Note: the PDK is modified. The flow below ran on ASAP7 with modified .lib files, in which the cells' delays, pin capacitances and power were randomly rescaled. The results are therefore not those of the original ASAP7. The other PDK files (.lef, .gds, wire RC) are unchanged.

## config.mk

```make
export PLATFORM = asap7
export DESIGN_NAME = pipeline_f
export DESIGN_NICKNAME = d
export VERILOG_FILES = /design/src/rtl/fetch_pkg.sv /design/src/rtl/fetch_fifo.sv /design/src/rtl/pipeline_f.sv
export SDC_FILE = /design/constraint.sdc
export NUM_CORES = 1
export LEC_CHECK = 0
export BC_NLDM_LIB_FILES = /design/modified/asap7sc7p5t_AO_RVT_FF_nldm_211120.lib /design/modified/asap7sc7p5t_INVBUF_RVT_FF_nldm_220122.lib /design/modified/asap7sc7p5t_OA_RVT_FF_nldm_211120.lib /design/modified/asap7sc7p5t_SIMPLE_RVT_FF_nldm_211120.lib /design/modified/asap7sc7p5t_SEQ_RVT_FF_nldm_220123.lib
export BUFFER_PORTS_ARGS = -buffer_cell BUFx2_ASAP7_75t_R
export CAP_MARGIN = 20
export CORE_MARGIN = 2.5
export CORE_UTILIZATION = 30
export CORNER = BC
export CTS_BUF_LIST = BUFx16f_ASAP7_75t_R
export CTS_CLUSTER_SIZE = 16
export DETAILED_ROUTE_END_ITERATION = 10
export PLACE_DENSITY = 0.58
export SYNTH_ARGS = -nofsm -noshare
export SYNTH_HDL_FRONTEND = slang
export SYNTH_SLANG_ARGS = --single-unit
```

## constraint.sdc

```tcl
# times in ps, capacitances in fF
create_clock -name clk -period 820 [get_ports clk]
set_input_delay 164 -clock clk [delete_from_list [all_inputs] [get_ports clk]]
set_output_delay 164 -clock clk [all_outputs]
set_load 5 [all_outputs]
```

## src/rtl/fetch_pkg.sv

```systemverilog
// Shared types and constants for the instruction-fetch stage.
// Output word layout is {pc[17:2], inst[31:0]}.
package fetch_pkg;

    localparam int unsigned INST_W   = 32;
    localparam int unsigned F_INST_W = 48;
    localparam int unsigned F_PC_HI  = 47;
    localparam int unsigned F_PC_LO  = 32;

    typedef struct packed {
        logic [31:0]       pc;
        logic              mode;
        logic [INST_W-1:0] inst;
    } fetch_entry_t;

    typedef struct packed {
        logic [31:0] pc;
        logic        mode;
    } fetch_tag_t;

    typedef enum logic [0:0] {
        StBoot,
        StRun
    } fetch_state_e;

endpackage

```

## src/rtl/fetch_fifo.sv

```systemverilog
// Two-entry shift FIFO with flush; slot0 is always the head.
// The head register keeps its contents when the FIFO drains or is flushed.
module fetch_fifo #(
    parameter type T = logic
) (
    input  logic       clk,
    input  logic       reset,
    input  logic       push_i,
    input  T           data_i,
    input  logic       pop_i,
    input  logic       flush_i,
    output logic [1:0] count_o,
    output T           head_o
);
    T           slot0_q, slot0_d;
    T           slot1_q, slot1_d;
    logic [1:0] count_q, count_d;
    logic       do_push, do_pop;

    always_comb begin
        do_pop  = pop_i && (count_q != 2'd0);
        do_push = push_i && ((count_q != 2'd2) || do_pop);
        slot0_d = slot0_q;
        slot1_d = slot1_q;
        count_d = count_q;
        if (flush_i) begin
            count_d = 2'd0;
        end else begin
            case ({do_push, do_pop})
                2'b10: begin
                    if (count_q == 2'd0) slot0_d = data_i;
                    else                 slot1_d = data_i;
                    count_d = count_q + 2'd1;
                end
                2'b01: begin
                    if (count_q == 2'd2) slot0_d = slot1_q;
                    count_d = count_q - 2'd1;
                end
                2'b11: begin
                    if (count_q == 2'd1) begin
                        slot0_d = data_i;
                    end else begin
                        slot0_d = slot1_q;
                        slot1_d = data_i;
                    end
                end
                default: ;
            endcase
        end
    end

    always_ff @(posedge clk) begin
        if (reset) begin
            slot0_q <= '0;
            slot1_q <= '0;
            count_q <= 2'd0;
        end else begin
            slot0_q <= slot0_d;
            slot1_q <= slot1_d;
            count_q <= count_d;
        end
    end

    assign count_o = count_q;
    assign head_o  = slot0_q;

endmodule

```

## src/rtl/pipeline_f.sv

```systemverilog
// MIPS instruction-fetch stage: issues word fetches on a valid/grant channel, buffers up
// to two returned words for the T stage and discards wrong-path responses after a redirect.
module pipeline_f
    import fetch_pkg::*;
#(
    parameter logic [31:0] RESET_PC   = 32'hBFC0_0000,
    parameter logic        RESET_MODE = 1'b1
) (
    input  logic                clk,
    input  logic                reset,
    output logic                imem_req,
    output logic [31:0]         imem_addr,
    input  logic                imem_gnt,
    input  logic                imem_rvalid,
    input  logic [INST_W-1:0]   imem_rdata,
    input  logic                t_stall,
    input  logic                redirect,
    input  logic [31:0]         redirect_pc,
    input  logic                redirect_mode,
    output logic [F_INST_W-1:0] f_inst,
    output logic                f_mode,
    output logic                f_bubble
);
    fetch_state_e state_q, state_d;
    logic [31:0]  pc_q, pc_d;
    logic         mode_q, mode_d;
    logic [1:0]   drop_q, drop_d;
    logic [1:0]   tag_count, out_count;
    logic [2:0]   credits_used;
    fetch_tag_t   tag_head;
    fetch_entry_t out_head, out_entry;
    logic         grant, rsp_ok, rsp_keep, head_valid, pop;
    logic         unused_ok;

    // The tag queue occupancy is the count of granted-but-unanswered requests.
    assign head_valid   = (out_count != 2'd0);
    assign pop          = head_valid && !t_stall && !redirect;
    assign grant        = imem_req && imem_gnt;
    assign rsp_ok       = imem_rvalid && (tag_count != 2'd0);
    assign rsp_keep     = rsp_ok && (drop_q == 2'd0) && !redirect;
    assign credits_used = {1'b0, tag_count} + {1'b0, out_count};
    assign out_entry    = {tag_head.pc, tag_head.mode, imem_rdata};

    always_ff @(posedge clk) begin
        if (reset) state_q <= StBoot;
        else       state_q <= state_d;
    end

    always_comb begin
        state_d = state_q;
        case (state_q)
            StBoot:  state_d = StRun;
            StRun:   state_d = StRun;
            default: state_d = StBoot;
        endcase
    end

    always_comb begin
        imem_req = 1'b0;
        if ((state_q == StRun) && !redirect) begin
            imem_req = (credits_used < 3'd2) || pop;
        end
    end

    always_comb begin
        pc_d   = pc_q;
        mode_d = mode_q;
        drop_d = drop_q;
        if (redirect) begin
            pc_d   = {redirect_pc[31:2], 2'b00};
            mode_d = redirect_mode;
            // A response landing this cycle is already accounted as discarded.
            drop_d = tag_count - {1'b0, rsp_ok};
        end else begin
            if (grant) pc_d = pc_q + 32'd4;
            if (rsp_ok && (drop_q != 2'd0)) drop_d = drop_q - 2'd1;
        end
    end

    always_ff @(posedge clk) begin
        if (reset) begin
            pc_q   <= RESET_PC;
            mode_q <= RESET_MODE;
            drop_q <= 2'd0;
        end else begin
            pc_q   <= pc_d;
            mode_q <= mode_d;
            drop_q <= drop_d;
        end
    end

    fetch_fifo #(
        .T(fetch_tag_t)
    ) u_tag_fifo (
        .clk    (clk),
        .reset  (reset),
        .push_i (grant),
        .data_i ({pc_q, mode_q}),
        .pop_i  (rsp_ok),
        .flush_i(1'b0),
        .count_o(tag_count),
        .head_o (tag_head)
    );

    fetch_fifo #(
        .T(fetch_entry_t)
    ) u_out_fifo (
        .clk    (clk),
        .reset  (reset),
        .push_i (rsp_keep),
        .data_i (out_entry),
        .pop_i  (pop),
        .flush_i(redirect),
        .count_o(out_count),
        .head_o (out_head)
    );

    assign imem_addr = pc_q;
    assign f_inst    = {out_head.pc[17:2], out_head.inst};
    assign f_mode    = out_head.mode;
    assign f_bubble  = !head_valid || redirect;

    assign unused_ok = ^{redirect_pc[1:0], out_head.pc[31:18], out_head.pc[1:0]};

endmodule
```

## asap7_excerpts/config.mk

```make
# Some lines of asap7/config.mk
# A value set with ?= is a default, which the design's own settings replace.
export DONT_USE_CELLS          = *x1p*_ASAP7* *xp*_ASAP7*
export DONT_USE_CELLS          += SDF* ICG*
export IO_PLACER_H             ?= M4
export IO_PLACER_V             ?= M5
export MIN_ROUTING_LAYER       ?= M2
export MIN_CLK_ROUTING_LAYER   ?= M4
export MAX_ROUTING_LAYER       ?= M7
```

## asap7_excerpts/tech.lef

```lef
# Some lines of asap7/lef/asap7_tech_1x_201209.lef
LAYER M2
  TYPE ROUTING ;
  DIRECTION HORIZONTAL ;
  WIDTH 0.018 ;
  PITCH 0.045 0.036 ;
END M2
LAYER M3
  TYPE ROUTING ;
  DIRECTION VERTICAL ;
  PITCH 0.036 ;
  WIDTH 0.018 ;
END M3
LAYER M4
  TYPE ROUTING ;
  DIRECTION HORIZONTAL ;
  PITCH 0.048 ;
  WIDTH 0.024 ;
END M4
LAYER M5
  TYPE ROUTING ;
  DIRECTION VERTICAL ;
  PITCH 0.048 ;
  WIDTH 0.024 ;
END M5
LAYER M6
  TYPE ROUTING ;
  DIRECTION HORIZONTAL ;
  PITCH 0.064 ;
  WIDTH 0.032 ;
END M6
LAYER M7
  TYPE ROUTING ;
  DIRECTION VERTICAL ;
  PITCH 0.064 ;
  WIDTH 0.032 ;
  TYPE ROUTING ;
  DIRECTION VERTICAL ;
END M7
# Some lines of asap7/lef/asap7sc7p5t_28_R_1x_220121a.lef
SITE asap7sc7p5t
  CLASS CORE ;
  SIZE 0.054 BY 0.270 ;
END asap7sc7p5t
```

## asap7_excerpts/setRC.tcl

```tcl
# Some lines of asap7/setRC.tcl
# kohm/um and fF/um, for estimates until the routed wires are extracted.
set_layer_rc -layer M2 -resistance 4.62311E-02 -capacitance 1.84542E-01
set_layer_rc -layer M3 -resistance 3.63251E-02 -capacitance 1.53955E-01
set_layer_rc -layer M4 -resistance 2.03083E-02 -capacitance 1.89434E-01
set_layer_rc -layer M5 -resistance 1.93005E-02 -capacitance 1.71593E-01
set_layer_rc -layer M6 -resistance 1.18619E-02 -capacitance 1.76146E-01
set_layer_rc -layer M7 -resistance 1.25311E-02 -capacitance 1.47030E-01
set_wire_rc -signal -resistance 3.23151E-02 -capacitance 1.73323E-01
set_wire_rc -clock -resistance 5.13971E-02 -capacitance 1.44549E-01
```

## asap7_excerpts/modified/cells.lib

```liberty
/* modified .lib: these are not the original PDK's values */
/* Excerpt of the modified library that the flow read. It holds, for a selection of cell families,
   the type with the most total area after synthesis (run 1). It also covers part of the worst setup
   path after layout (run 1). Delay tables are given for some arcs of that path, cut to the rows and
   columns near its slews and loads. Of an arc's conditions, only those that set its delay on the
   path are kept. Further tables are examples, with their first few index points only. Units and
   nominal conditions, the same in each file, are given once. Everything else is left out. */
/* /design/modified/asap7sc7p5t_AO_RVT_FF_nldm_211120.lib (modified) */
library (asap7sc7p5t_AO_RVT_FF_nldm_211120) {
  delay_model : table_lookup;
  capacitive_load_unit (1,ff);
  leakage_power_unit : "1pW";
  time_unit : "1ps";
  voltage_unit : "1V";
  nom_voltage : 0.77;
  lu_table_template (delay_template_7x7_x1) {
    variable_1 : input_net_transition;
    variable_2 : total_output_net_capacitance;
  }
  power_lut_template (power_template_7x7_x1) {
    variable_1 : input_transition_time;
    variable_2 : total_output_net_capacitance;
  }
  cell (AO211x2_ASAP7_75t_R) {
    area : 0.23328;
    leakage_power () {
      value : 74.8416;
    }
    pin (Y) {
      direction : output;
      function : "(A1 * A2) + (B) + (C)";
      max_capacitance : 92.16;
      internal_power () {
        related_pin : "C";
        when : "(!A1 * !A2 * !B)";
        rise_power (power_template_7x7_x1) {
          index_1 ("5, 10");
          index_2 ("1.44, 2.88");
          values ( \
            "0.331868, 0.348167", \
            "0.312655, 0.327762" \
          );
        }
      }
    }
    pin (A1) {
      direction : input;
      capacitance : 1.01902;
      rise_capacitance : 1.00314;
      fall_capacitance : 1.01902;
    }
    pin (A2) {
      direction : input;
      capacitance : 0.965618;
      rise_capacitance : 0.956447;
      fall_capacitance : 0.965618;
    }
    pin (B) {
      direction : input;
      capacitance : 0.92186;
      rise_capacitance : 0.906237;
      fall_capacitance : 0.92186;
    }
    pin (C) {
      direction : input;
      capacitance : 0.962946;
      rise_capacitance : 0.962946;
      fall_capacitance : 0.960897;
    }
  }
  cell (AO32x1_ASAP7_75t_R) {
    area : 0.11664;
    pin (Y) {
      direction : output;
      function : "(A1 * A2 * A3) + (B1 * B2)";
      max_capacitance : 46.08;
      timing () {
        related_pin : "A3";
        timing_sense : positive_unate;
        timing_type : combinational;
        when : "(A1 * A2 * B1 * !B2)";
        cell_fall (delay_template_7x7_x1) {
          index_1 ("20, 40, 80, 160");
          index_2 ("0.72, 1.44, 2.88");
          values ( \
            "24.3796, 26.757, 30.7085", \
            "28.3903, 30.7808, 34.8028", \
            "34.7272, 37.2882, 41.4112", \
            "44.3263, 47.0652, 51.4016" \
          );
        }
      }
    }
    pin (A1) {
      direction : input;
      capacitance : 0.567052;
      rise_capacitance : 0.562054;
      fall_capacitance : 0.567052;
    }
    pin (A2) {
      direction : input;
      capacitance : 0.479132;
      rise_capacitance : 0.479132;
      fall_capacitance : 0.475716;
    }
    pin (A3) {
      direction : input;
      capacitance : 0.527797;
      rise_capacitance : 0.527797;
      fall_capacitance : 0.524109;
    }
    pin (B1) {
      direction : input;
      capacitance : 0.495627;
      rise_capacitance : 0.494862;
      fall_capacitance : 0.495627;
    }
    pin (B2) {
      direction : input;
      capacitance : 0.451951;
      rise_capacitance : 0.451951;
      fall_capacitance : 0.446714;
    }
  }
}
/* /design/modified/asap7sc7p5t_INVBUF_RVT_FF_nldm_220122.lib (modified) */
library (asap7sc7p5t_INVBUF_RVT_FF_nldm_211120) {
  lu_table_template (delay_template_7x7_x1) {
    variable_1 : input_net_transition;
    variable_2 : total_output_net_capacitance;
  }
  cell (BUFx2_ASAP7_75t_R) {
    area : 0.0729;
    leakage_power () {
      value : 75.6714;
    }
    pin (Y) {
      direction : output;
      function : "A";
      max_capacitance : 92.16;
    }
    pin (A) {
      direction : input;
      capacitance : 0.54819;
      rise_capacitance : 0.54819;
      fall_capacitance : 0.547871;
    }
  }
  cell (BUFx4_ASAP7_75t_R) {
    area : 0.10206;
    pin (Y) {
      direction : output;
      function : "A";
      max_capacitance : 184.32;
      timing () {
        related_pin : "A";
        timing_sense : positive_unate;
        timing_type : combinational;
        cell_rise (delay_template_7x7_x1) {
          index_1 ("5, 10");
          index_2 ("23.04, 46.08, 92.16");
          values ( \
            "43.1847, 63.4154, 103.53", \
            "45.3115, 65.5229, 105.689" \
          );
        }
      }
    }
    pin (A) {
      direction : input;
      capacitance : 0.552868;
      rise_capacitance : 0.552868;
      fall_capacitance : 0.552415;
    }
  }
  cell (BUFx6f_ASAP7_75t_R) {
    area : 0.1458;
    pin (Y) {
      direction : output;
      function : "A";
      max_capacitance : 184.32;
      timing () {
        related_pin : "A";
        timing_sense : positive_unate;
        timing_type : combinational;
        cell_fall (delay_template_7x7_x1) {
          index_1 ("160, 320");
          index_2 ("23.04, 46.08, 92.16");
          values ( \
            "60.3893, 72.6106, 96.2181", \
            "78.1663, 90.6994, 114.399" \
          );
        }
      }
    }
    pin (A) {
      direction : input;
      capacitance : 1.2665;
      rise_capacitance : 1.2665;
      fall_capacitance : 1.26314;
    }
  }
  cell (INVx1_ASAP7_75t_R) {
    area : 0.04374;
    leakage_power () {
      value : 19.5697;
    }
    pin (Y) {
      direction : output;
      function : "!A";
      max_capacitance : 46.08;
    }
    pin (A) {
      direction : input;
      capacitance : 0.923017;
      rise_capacitance : 0.922965;
      fall_capacitance : 0.923017;
    }
  }
  cell (INVx2_ASAP7_75t_R) {
    area : 0.05832;
    pin (Y) {
      direction : output;
      function : "!A";
      max_capacitance : 92.16;
      timing () {
        related_pin : "A";
        timing_sense : negative_unate;
        timing_type : combinational;
        cell_fall (delay_template_7x7_x1) {
          index_1 ("80, 160");
          index_2 ("46.08, 92.16");
          values ( \
            "81.0472, 134.946", \
            "105.529, 161.706" \
          );
        }
      }
    }
    pin (A) {
      direction : input;
      capacitance : 1.78261;
      rise_capacitance : 1.78131;
      fall_capacitance : 1.78261;
    }
  }
}
/* /design/modified/asap7sc7p5t_OA_RVT_FF_nldm_211120.lib (modified) */
library (asap7sc7p5t_OA_RVT_FF_nldm_211120) {
  lu_table_template (delay_template_7x7_x1) {
    variable_1 : input_net_transition;
    variable_2 : total_output_net_capacitance;
  }
  power_lut_template (power_template_7x7_x1) {
    variable_1 : input_transition_time;
    variable_2 : total_output_net_capacitance;
  }
  cell (OA211x2_ASAP7_75t_R) {
    area : 0.11664;
    leakage_power () {
      value : 76.909;
    }
    pin (Y) {
      direction : output;
      function : "(A1 * B * C) + (A2 * B * C)";
      max_capacitance : 92.16;
      internal_power () {
        related_pin : "C";
        when : "(!A1 * A2 * B)";
        rise_power (power_template_7x7_x1) {
          index_1 ("5, 10");
          index_2 ("1.44, 2.88, 5.76");
          values ( \
            "0.382156, 0.392147, 0.407523", \
            "0.378612, 0.388264, 0.403774" \
          );
        }
      }
    }
    pin (A1) {
      direction : input;
      capacitance : 0.573636;
      rise_capacitance : 0.568837;
      fall_capacitance : 0.573636;
    }
    pin (A2) {
      direction : input;
      capacitance : 0.604644;
      rise_capacitance : 0.604271;
      fall_capacitance : 0.604644;
    }
    pin (B) {
      direction : input;
      capacitance : 0.463238;
      rise_capacitance : 0.463238;
      fall_capacitance : 0.456108;
    }
    pin (C) {
      direction : input;
      capacitance : 0.474097;
      rise_capacitance : 0.474097;
      fall_capacitance : 0.465491;
    }
  }
  cell (OA21x2_ASAP7_75t_R) {
    area : 0.10206;
    pin (Y) {
      direction : output;
      function : "(A1 * B) + (A2 * B)";
      max_capacitance : 92.16;
      timing () {
        related_pin : "B";
        timing_sense : positive_unate;
        timing_type : combinational;
        when : "(A1 * !A2)";
        cell_fall (delay_template_7x7_x1) {
          index_1 ("80, 160");
          index_2 ("5.76, 11.52, 23.04");
          values ( \
            "60.0152, 72.3008, 95.8436", \
            "76.0262, 88.6707, 112.242" \
          );
        }
      }
    }
    pin (A1) {
      direction : input;
      capacitance : 0.655458;
      rise_capacitance : 0.646727;
      fall_capacitance : 0.655458;
    }
    pin (A2) {
      direction : input;
      capacitance : 0.687399;
      rise_capacitance : 0.687399;
      fall_capacitance : 0.687326;
    }
    pin (B) {
      direction : input;
      capacitance : 0.6745;
      rise_capacitance : 0.6745;
      fall_capacitance : 0.667007;
    }
  }
}
/* /design/modified/asap7sc7p5t_SIMPLE_RVT_FF_nldm_211120.lib (modified) */
library (asap7sc7p5t_SIMPLE_RVT_FF_nldm_250407) {
  lu_table_template (delay_template_7x7) {
    variable_1 : input_net_transition;
    variable_2 : total_output_net_capacitance;
  }
  cell (AND2x2_ASAP7_75t_R) {
    area : 0.08748;
    cell_leakage_power : 61.231;
    leakage_power () {
      value : 61.231;
    }
    pin (Y) {
      direction : output;
      function : "(A * B)";
      max_capacitance : 92.16;
      timing () {
        related_pin : "A";
        timing_sense : positive_unate;
        timing_type : combinational;
        cell_rise (delay_template_7x7) {
          index_1 ("5, 10");
          index_2 ("1.44, 2.88, 5.76");
          values ( \
            "22.7227, 26.6135, 33.3252", \
            "24.2394, 28.1265, 34.8293" \
          );
        }
      }
    }
    pin (A) {
      direction : input;
      capacitance : 0.588148;
      rise_capacitance : 0.588148;
      fall_capacitance : 0.576405;
    }
    pin (B) {
      direction : input;
      capacitance : 0.600091;
      rise_capacitance : 0.599185;
      fall_capacitance : 0.600091;
    }
  }
  cell (NAND2x1_ASAP7_75t_R) {
    area : 0.08748;
    cell_leakage_power : 83.246;
    leakage_power () {
      value : 83.246;
    }
    pin (Y) {
      direction : output;
      function : "(!A) + (!B)";
      max_capacitance : 46.08;
      timing () {
        related_pin : "A";
        timing_sense : negative_unate;
        timing_type : combinational;
        cell_rise (delay_template_7x7) {
          index_1 ("5, 10, 20");
          index_2 ("0.72, 1.44, 2.88");
          values ( \
            "13.7262, 17.2702, 24.1593", \
            "16.6273, 20.1925, 27.1284", \
            "21.7609, 26.0029, 33.2123" \
          );
        }
      }
    }
    pin (A) {
      direction : input;
      capacitance : 1.33794;
      rise_capacitance : 1.33794;
      fall_capacitance : 1.29618;
    }
    pin (B) {
      direction : input;
      capacitance : 1.33988;
      rise_capacitance : 1.33789;
      fall_capacitance : 1.33988;
    }
  }
  cell (NOR2x1_ASAP7_75t_R) {
    area : 0.08748;
    cell_leakage_power : 33.0285;
    leakage_power () {
      value : 33.0285;
    }
    pin (Y) {
      direction : output;
      function : "(!A * !B)";
      max_capacitance : 46.08;
      timing () {
        related_pin : "A";
        timing_sense : negative_unate;
        timing_type : combinational;
        cell_rise (delay_template_7x7) {
          index_1 ("5, 10, 20");
          index_2 ("0.72, 1.44, 2.88");
          values ( \
            "7.48223, 9.5654, 13.6398", \
            "8.8262, 10.9759, 15.0707", \
            "10.5577, 13.1207, 17.6706" \
          );
        }
      }
    }
    pin (A) {
      direction : input;
      capacitance : 1.60148;
      rise_capacitance : 1.54754;
      fall_capacitance : 1.60148;
    }
    pin (B) {
      direction : input;
      capacitance : 1.62316;
      rise_capacitance : 1.62316;
      fall_capacitance : 1.62028;
    }
  }
  cell (OR3x1_ASAP7_75t_R) {
    area : 0.08748;
    cell_leakage_power : 69.1664;
    leakage_power () {
      value : 69.1664;
    }
    pin (Y) {
      direction : output;
      function : "(A) + (B) + (C)";
      max_capacitance : 46.08;
      timing () {
        related_pin : "A";
        timing_sense : positive_unate;
        timing_type : combinational;
        cell_rise (delay_template_7x7) {
          index_1 ("5, 10, 20");
          index_2 ("0.72, 1.44, 2.88");
          values ( \
            "12.9812, 15.6859, 20.7555", \
            "14.8099, 17.518, 22.5974", \
            "17.3077, 20.0548, 25.2037" \
          );
        }
      }
    }
    pin (A) {
      direction : input;
      capacitance : 0.627547;
      rise_capacitance : 0.627547;
      fall_capacitance : 0.626368;
    }
    pin (B) {
      direction : input;
      capacitance : 0.58866;
      rise_capacitance : 0.577402;
      fall_capacitance : 0.58866;
    }
    pin (C) {
      direction : input;
      capacitance : 0.620417;
      rise_capacitance : 0.607836;
      fall_capacitance : 0.620417;
    }
  }
  cell (TIELOx1_ASAP7_75t_R) {
    area : 0.04374;
    cell_leakage_power : 1.67142;
    leakage_power () {
      value : 1.67142;
    }
    pin (L) {
      direction : output;
      function : "0";
    }
  }
  cell (XNOR2x2_ASAP7_75t_R) {
    area : 0.16038;
    cell_leakage_power : 182.151;
    leakage_power () {
      value : 182.151;
    }
    pin (Y) {
      direction : output;
      function : "(A * B) + (!A * !B)";
      max_capacitance : 92.16;
      timing () {
        related_pin : "A";
        timing_sense : non_unate;
        timing_type : combinational;
        cell_rise (delay_template_7x7) {
          index_1 ("5, 10, 20");
          index_2 ("1.44, 2.88, 5.76");
          values ( \
            "35.8721, 39.7947, 46.8372", \
            "37.8709, 41.8029, 48.8382", \
            "41.3693, 45.2962, 52.3498" \
          );
        }
      }
    }
    pin (A) {
      direction : input;
      capacitance : 1.12553;
      rise_capacitance : 1.11886;
      fall_capacitance : 1.12553;
    }
    pin (B) {
      direction : input;
      capacitance : 1.05491;
      rise_capacitance : 1.05491;
      fall_capacitance : 0.954946;
    }
  }
}
/* /design/modified/asap7sc7p5t_SEQ_RVT_FF_nldm_220123.lib (modified) */
library (asap7sc7p5t_SEQ_RVT_FF_nldm_220123) {
  lu_table_template (delay_template_7x7) {
    variable_1 : input_net_transition;
    variable_2 : total_output_net_capacitance;
  }
  power_lut_template (passive_power_template_7x1) {
    variable_1 : input_transition_time;
  }
  cell (DFFHQNx1_ASAP7_75t_R) {
    area : 0.2916;
    leakage_power () {
      value : 141.656;
    }
    pin (QN) {
      direction : output;
      function : "IQN";
      max_capacitance : 46.08;
      timing () {
        related_pin : "CLK";
        timing_sense : non_unate;
        timing_type : rising_edge;
        cell_rise (delay_template_7x7) {
          index_1 ("5, 10, 20");
          index_2 ("0.72, 1.44, 2.88");
          values ( \
            "39.4932, 43.3909, 49.7635", \
            "41.3335, 45.1846, 51.5645", \
            "44.3333, 48.2332, 54.6047" \
          );
        }
      }
    }
    pin (CLK) {
      direction : input;
      capacitance : 0.621192;
      rise_capacitance : 0.615764;
      fall_capacitance : 0.621192;
      internal_power () {
        when : "(!D * !QN)";
        fall_power (passive_power_template_7x1) {
          index_1 ("5, 10, 20");
          values ( \
            "0.868626, 0.861615, 0.855374" \
          );
        }
      }
    }
    pin (D) {
      direction : input;
      capacitance : 0.739406;
      rise_capacitance : 0.739406;
      fall_capacitance : 0.736915;
    }
    ff (IQN,IQNN) {
      clocked_on : "CLK";
      next_state : "!D";
    }
  }
}
```

# results with the modified .lib
== Word-level counts from Yosys, hierarchy flattened ==
Cells that the tools add are included.
Word-level totals
  input bits: 71
  flip-flop bits (word level): 180
  output and inout port bits: 83
  logic and storage cells: 107
  memories kept: 0
  bits in read-only memories: 0
  latch bits: 0
  RAM bits: 0
Operators by class
  muxes and demuxes: 22
  reductions and logical operators: 38
  equal/unequal tests: 20
  magnitude comparators: 1
  $mul: 0
  div/mod/pow operators: 0
  shifts and indexed selects: 0
  $add $sub $neg: 8
  bitwise gates (word level): 1
Operators with widths (count)
  $mux W51: 5
  $pmux W51 S3: 1
  $pmux W51 S2: 1
  $mux W19: 5
  $mux W32: 2
  $pmux W19 S3: 1
  $pmux W19 S2: 1
  $add A32 B3 Y32 const B: 1
  $reduce_bool A2 Y1: 9
  $eq A2 B2 Y1 const B: 6
  $logic_and A1 B1 Y1: 12
  $ne A2 B2 Y1 const B: 6
  $eq A2 B1 Y1 const B: 4
  $ne A2 B1 Y1 const B: 4
  $pmux W2 S2: 2
  $reduce_and A4 Y1: 2
  $logic_not A2 Y1: 3
  $reduce_and A3 Y1: 2
  $reduce_bool A3 Y1: 2
  $sub A2 B1 Y2 const B: 3
  $add A2 B1 Y2 const B: 2
  $logic_or A1 B1 Y1: 4
  $mux W2: 2
  $add A2 B2 Y3: 1
  other kinds (6): 9

== Depth between registers and ports, before layout ==
Gate-level depths: netlist (run 1).
  word-level depth: 10
  gate-level depth with buffers: 9
  mapped depth without buffers: 5

== Hierarchy ==
Synthesis (run 1) repeated with hierarchy kept, for this count alone.
Second synthesis, totals
  cells, all modules: 1358
  area, all modules: 165.148 µm²
Modules (own cells, without submodules)
  fetch_fifo at u_out_fifo: times used 1, cells each 691, area each 85.453 µm²
  fetch_fifo at u_tag_fifo: times used 1, cells each 365, area each 45.096 µm²
  pipeline_f: times used 1, cells each 302, area each 34.598 µm²

== Least setup slack after synthesis (run 1) ==
No wires, ideal clock.
  path kind: input to output
  start: in t_stall
  end: out imem_req
  stages on the path: 5
  setup slack: 340.9 ps
  arrival time: 315.1 ps
  path buffers: 2
  cells stage by stage: BUFx2 OR2x2 AOI22x1 BUFx2 AND2x2
On the way
  cells in the longest elaborated chain, start to end: 5
Ends and longest elaborated chain
  start, declared: line pipeline_f.sv:16  | input logic t_stall,
  $logic_not A1 Y1: line pipeline_f.sv:37  | assign pop = head_valid && !t_stall && !redirect;
  $logic_and A1 B1 Y1 (2 in a row): line pipeline_f.sv:37
  $logic_or A1 B1 Y1: line pipeline_f.sv:61  | imem_req = (credits_used < 3'd2) || pop;
  $mux W1: line pipeline_f.sv:60  | if ((state_q == StRun) && !redirect) begin
  end, declared: line pipeline_f.sv:11  | output logic imem_req,
Every way passes these cells.

== The excerpt's cells in the synthesized netlist (run 1) ==
Cells by type
  DFFHQNx1: count 170, area of all instances 49.572 µm²
  OA211x2: count 170, area of all instances 19.829 µm²
  AO211x2: count 51, area of all instances 11.897 µm²
  NOR2x1: count 100, area of all instances 8.748 µm²
  INVx1: count 175, area of all instances 7.654 µm²
  BUFx2: count 101, area of all instances 7.363 µm²
  AO32x1: count 28, area of all instances 3.266 µm²
  OR3x1: count 36, area of all instances 3.149 µm²
  NAND2x1: count 25, area of all instances 2.187 µm²
  OA21x2: count 18, area of all instances 1.837 µm²
  BUFx6f: count 10, area of all instances 1.458 µm²
  AND2x2: count 14, area of all instances 1.225 µm²
  XNOR2x2: count 3, area of all instances 0.481 µm²
  TIELOx1: count 1, area of all instances 0.044 µm²
  types not in the excerpt (25): count 266, area of all instances 26.842 µm²
  all cells: count 1168, area of all instances 145.552 µm²

== Cell delays on the worst setup path of the routed design (run 1) ==
With extracted wires. A load is pins plus wire; the timer also models wire resistance, so a delay can differ from the table's value at that load.
Launch
  path kind: input to register
  arrival at the input port: 164.0 ps
Arcs
  BUFx4: arc A->Y, edges rise->rise, input wire delay 0.1 ps, input slew 0.2 ps, fanout 31, load capacitance 55.84 fF, arc delay 56.0 ps
  INVx2: arc A->Y, edges rise->fall, input wire delay 20.1 ps, input slew 141.2 ps, fanout 89, load capacitance 57.54 fF, arc delay 87.3 ps
  BUFx6f: arc A->Y, edges fall->fall, input wire delay 54.6 ps, input slew 249.3 ps, fanout 52, load capacitance 39.65 fF, arc delay 65.0 ps
  OA21x2: arc B->Y, edges fall->fall, input wire delay 30.9 ps, input slew 112.5 ps, fanout 17, load capacitance 12.75 fF, arc delay 80.1 ps
  AO32x1: arc A3->Y, edges fall->fall, input wire delay 1.6 ps, input slew 66.3 ps, fanout 1, load capacitance 0.80 fF, arc delay 32.8 ps
At the end point
  arrival time: 592.4 ps
  required time: 879.0 ps
  setup slack: 286.5 ps

# results with the modified .lib
==> impl_metrics.tcl, run 1 <==
set metrics [dict create \
    start_kind "input pin" \
    synthAdderAreaFrac 0 \
    first_iter_violations 296 \
    dp_hpwl_mm 2.54 \
    instances_no_fill 1399 \
    grt_use_m3 0.111 \
    layout_common_cells "177 x INVx1, 170 x OA211x2, 170 x DFFHQNx1" \
    synth_comb_area_leader "compound AO/OA/AOI/OAI gates" \
    timing.rr.start "u_tag_fifo.count_o[0]" \
    worst_slew_pin_slew_ps 272 \
    fin_crit_ps 533 \
    cp-endpoint "u_tag_fifo.head_o[17]" \
    grt_remaining_overflow 0 \
    synth-xor-area-share 0.00331 \
    end_kind "register" \
    required_ps 879 \
    critPathArrivalTime_ps 592 \
    wire_per_inst_um 2.74 \
    grt_busiest_layer "M2" \
    num_vias 10833 \
    rsz0062_at_grt "no" \
    critPathMaxFanout 89 \
    dieArea_um2 730 \
    synth_top_area_frac 0.341 \
    cts.sinks 170 \
    synth_compound_gate_area_share 0.378 \
    grt_pass1_wl_mm 5.74 \
    cts_buffers 17 \
    cp-startpoint "reset" \
    n_antenna_cell 0 \
    cts_max_path_buffers 2 \
    grtUsagem4 0.0330 \
    core_area_um2 475 \
    drtPass1Iterations 4 \
    clock_latency_ps 64 \
    timing.rr.end "u_out_fifo.slot1_q[26]" \
    ios 154 \
    ys_seq_area_frac 0.341 \
    die_h_um 27.0 \
    final_common_cell "INVx1" \
    clockRootBuffer "BUFx16f" \
    path_class "in -> reg" \
    gp_congestion 0.524 \
    num_rows 80 \
    finalClockSkew_ps 6.32 \
    ant_nets 0 \
    nets 1297 \
    yosys_warnings 1 \
    grt_use_m2 0.143 \
    numPortBuffers 149 \
    fin_area_um2 159 \
    cts_setup_buffers 0 \
    synth_area_um2 146 \
    vias_per_cell 7.74 \
    placed_area_um2 153 \
    synth_cell_types 39 \
    drv_slew 0 \
    drive_gt1_frac 0.396 \
    drv_cap 0 \
    drc 0 \
    grt_usage 0.0621 \
    rrSetupSlack_ps 330 \
    initial_core_util 0.307 \
    postSynthCellCount 1168 \
    async_flop_share 0 \
    ir_worst_vdd_mv 3.94 \
    power_leakage_nw 82.6 \
    synthTopCellsByArea "DFFHQNx1 34%, OA211x2 14%, AO211x2 8.2%" \
    area_delta_synth_final_pct 9.39 \
    outcome "finished clean" \
    ff2ff_path_depth 6 \
    hold_slack_ps 59.7 \
    htreeDepth 4 \
    power.total_w 0.000929 \
    grt_max_degree 90 \
    cts_hold_buf 0 \
    grt_pass1_vias 9798 \
    cts_tree "built" \
    avgSynthCellArea_um2 0.125 \
    synth-seq-cells 170 \
    hold_class "reg -> reg" \
    routed_wl_mm 3.84 \
    cts_resized 0 \
    max_freq_mhz 1870 \
    finalHoldViolations 0 \
    die_w_um 27.0 \
    max-slew-margin-rel 0.150 \
    fin_setup_tns_ps 0 \
    setup_viol 0 \
    yosys.area.top_type "DFFHQNx1" \
    synthSimpleGateAreaFrac 0.152 \
    period_share 0.651 \
    synth_flop_cell "DFFHQNx1" \
    placed_cells 1367 \
    path_clk_slew_ps 15 \
    powerDensity_mw_per_mm2 5840 \
]
[critical path, stage by stage]
cell and delay (ps):
BUFx4 56, INVx2 87, BUFx6f 65, OA21x2 80, AO32x1 33
[synthesized netlist by cell type (16+ instances only)]
cell type,number
INVx1,175
DFFHQNx1,170
OA211x2,170
AO21x1,125
BUFx2,101
NOR2x1,100
AO211x2,51
OR3x1,36
AO32x1,28
NAND2x1,25
OR2x2,25
OA21x2,18
OAI21x1,17
BUFx3,16
[how the worst min path moves through the flow]
stage / startpoint / end / depth (start not counted)
global placement: u_tag_fifo.head_o[11] / u_tag_fifo.head_o[11] / 2
floorplan: u_tag_fifo.head_o[0] / u_tag_fifo.head_o[0] / 2
CTS: u_tag_fifo.head_o[11] / u_tag_fifo.head_o[11] / 2
detailed placement: u_tag_fifo.head_o[11] / u_tag_fifo.head_o[11] / 2
finish: u_tag_fifo.slot1_q[0] / u_tag_fifo.head_o[0] / 2
global route: u_tag_fifo.slot1_q[0] / u_tag_fifo.head_o[0] / 2
[logic make-up (layout without fill, tap and decap cells)]
kind of cell | count (synthesis) | count (layout)
AOI/OAI and AO/OA | 447 | 447
xor gates and xnor gates | 3 | 3
buffers and inverters | 305 | 375
DFF | 170 | 170
other | 1 | 2
and+or+nand+nor | 242 | 242
[power by group]
group          switching (W)  internal [W]  leakage, nW
clock               0.000167      0.000269         5.32
sequential         0.0000107      0.000381         26.0
combinational      0.0000483     0.0000534         51.2
[per-layer routing]
layer  routed length (um)  share of wire
M7                      0              0
M6                      0              0
M5                    143          0.037
M4                    458           0.12
M3                   1670           0.44
M2                   1560           0.41
[layout make-up]
cell class              instances  area [um^2]
repair buffers                168         12.7
inverters                     175         7.67
flip-flops and latches        170         49.6
clock buffers                  17         5.45
well taps                     160         4.67
tie cells                       2       0.0875
clock inverters                15         1.18
fillers                      2264          316
multi-input cells             692         77.9
[state kept, by name, indices dropped and copies added (netlist names)]
register / flops
drop_q: 2
imem_addr: 30
mode_q: 1
state_q: 1
u_out_fifo.count_o: 2
u_out_fifo.head_o: 49
u_out_fifo.slot1_q: 49
u_tag_fifo.count_o: 2
u_tag_fifo.head_o: 17
u_tag_fifo.slot1_q: 17
[per-stage QoR]
stage          setup WS [ps]  utilization
3_3_place_gp             247        0.321
6_report                 287        0.335
2_1_floorplan            341            -
3_5_place_dp             247        0.321
4_1_cts                  314        0.335
5_1_grt                  279        0.335
Note: power is estimated with default switching activity, not from simulation.
==> run 2, diff against run 1 <==
Clock period 820 ps to 540 ps, I/O delays scaled along.
# results with the modified .lib
==> impl_metrics.tcl, run 2 (same netlist as run 1, synthesis figures left out) <==
set metrics [dict create \
    outcome "finished, violations left" \
    failed_checks "slew limit" \
    die_w_um 27.0 \
    initial_core_util 0.307 \
    cts.sinks 170 \
    cp_cell_sequence "NAND2x2, AND5x2, BUFx3, NAND2x2, BUFx6f, OA211x2" \
    p_sw_frac 0.225 \
    gp_congestion 0.528 \
    switching_power_w 0.000332 \
    cp-startpoint "u_tag_fifo.count_o[0]" \
    num_vias 10871 \
    path_class "reg -> reg" \
    n_antenna_cell 0 \
    min_from "redirect_pc[18]" \
    cts_max_path_buffers 2 \
    drtPass1Iterations 4 \
    clock_latency_ps 64 \
    worst_slew_pin_slew_ps 325 \
    grt_remaining_overflow 0 \
    path_clk_slew_ps 14 \
    final_util 0.338 \
    ios 154 \
    routed_wl_mm 3.80 \
    drc 0 \
    timing.rr.start "u_tag_fifo.count_o[0]" \
    powerDensity_mw_per_mm2 9180 \
    dieArea_um2 730 \
    hold_slack_ps 59.5 \
    rsz0062_at_grt "no" \
    wire_per_inst_um 2.71 \
    start_kind "register" \
    crit_path_top_delay_cell "DFFHQNx1" \
    power_frac_clock 0.492 \
    cp_top_family "simple AND/OR/NAND/NOR gates" \
    cts_buffers 17 \
    grt_pass1_vias 9728 \
    num_rows 80 \
    area_delta_synth_final_pct 10.4 \
    first_iter_violations 334 \
    end_kind "register" \
    pwr-share-seq 0.403 \
    period_share 0.808 \
    ant_nets 0 \
    cts_hold_buf 0 \
    grt_pass1_wl_mm 5.69 \
    setup_viol 0 \
    dp_slack_ps 81.1 \
    dp_hpwl_mm 2.55 \
    grt_usage 0.0612 \
    critPathArrivalTime_ps 492 \
    core_area_um2 475 \
    p_comb_frac 0.105 \
    nets 1303 \
    drv_slew 11 \
    slowest_delay_ps 83 \
    critPathMostFrequentCell "NAND2x2" \
    crit_buf_inv 2 \
    clockRootBuffer "BUFx16f" \
    finalHoldViolations 0 \
    finalClockSkew_ps 6.55 \
    intPower_w 0.00114 \
    fin_setup_tns_ps 0 \
    required_ps 595 \
    final_common_cell "INVx1" \
    grt_max_degree 81 \
    drive_gt1_frac 0.399 \
    cts_tree "built" \
    max_freq_mhz 2290 \
    numPortBuffers 149 \
    htreeDepth 4 \
    vias_per_cell 7.74 \
    critPathMaxFanout 29 \
    layout_common_cells "177 x INVx1, 170 x OA211x2, 170 x DFFHQNx1" \
    max-slew-margin-rel -0.0171 \
    hold_class "in -> reg" \
    drv_cap 0 \
    cts_setup_buffers 0 \
    die_h_um 27.0 \
    setup_slack_ps 104 \
    n_fill_cell 2247 \
    cts_resized 0 \
    power_leakage_nw 84.1 \
    ir_worst_vdd_mv 5.16 \
    fin_crit_ps 436 \
]
run 2: layout make-up:
cell class	instances	area, um^2	share of cell area
Clock buffer	21	6.74	0.0419
Clock inverter	11	0.729	0.00454
Inverter	175	7.67	0.0477
Multi-Input combinational cell	692	77.9	0.485
Sequential cell	170	49.6	0.309
Tap cell	160	4.67	0.0290
Tie cell	2	0.0875	0.000545
Timing Repair Buffer	174	13.3	0.0829
run 2: power by group through the flow:
stage | sequential, W | combinational (W) | clock (W)
global placement | 0.000614 | 0.000154 | 0
CTS | 0.000595 | 0.000155 | 0.000730
global route | 0.000595 | 0.000161 | 0.000744
detailed placement | 0.000614 | 0.000155 | 0
finish | 0.000595 | 0.000155 | 0.000726
floorplan | 0.000607 | 0.000131 | 0
run 2: metrics by stage:
stage          power (W)  instances  area, um^2
3_5_place_dp    0.000769       1373         153
4_1_cts          0.00148       1405         161
6_report         0.00147       1405         161
2_1_floorplan   0.000737       1169         146
5_1_grt          0.00150       1405         161
3_3_place_gp    0.000768       1373         153
run 2: per-layer routing:
metal	vias up	track usage	routed length, um	part of all wire
M2	5994	0.143	1590	0.42
M1	4209	-	-	-
M6	0	0	0	0
M7	-	0	0	0
M3	575	0.108	1650	0.43
M5	0	0.0186	150	0.039
M4	93	0.0315	410	0.11
run 2: path summary, 6_finish.rpt:
kind	endpoint	slack, ps	cells after the start
max	u_out_fifo.slot1_q[43]	104	6
min	imem_addr[18]	59	3
max reg2reg	u_out_fifo.slot1_q[43]	104	6
min reg2reg	u_tag_fifo.head_o[3]	60	2
run 2: worst reg2reg max path, stage by stage, from the launching register on:
cell      delay, ps
DFFHQNx1         83
NAND2x2          53
AND5x2           70
BUFx3            49
NAND2x2          57
BUFx6f           54
OA211x2          65
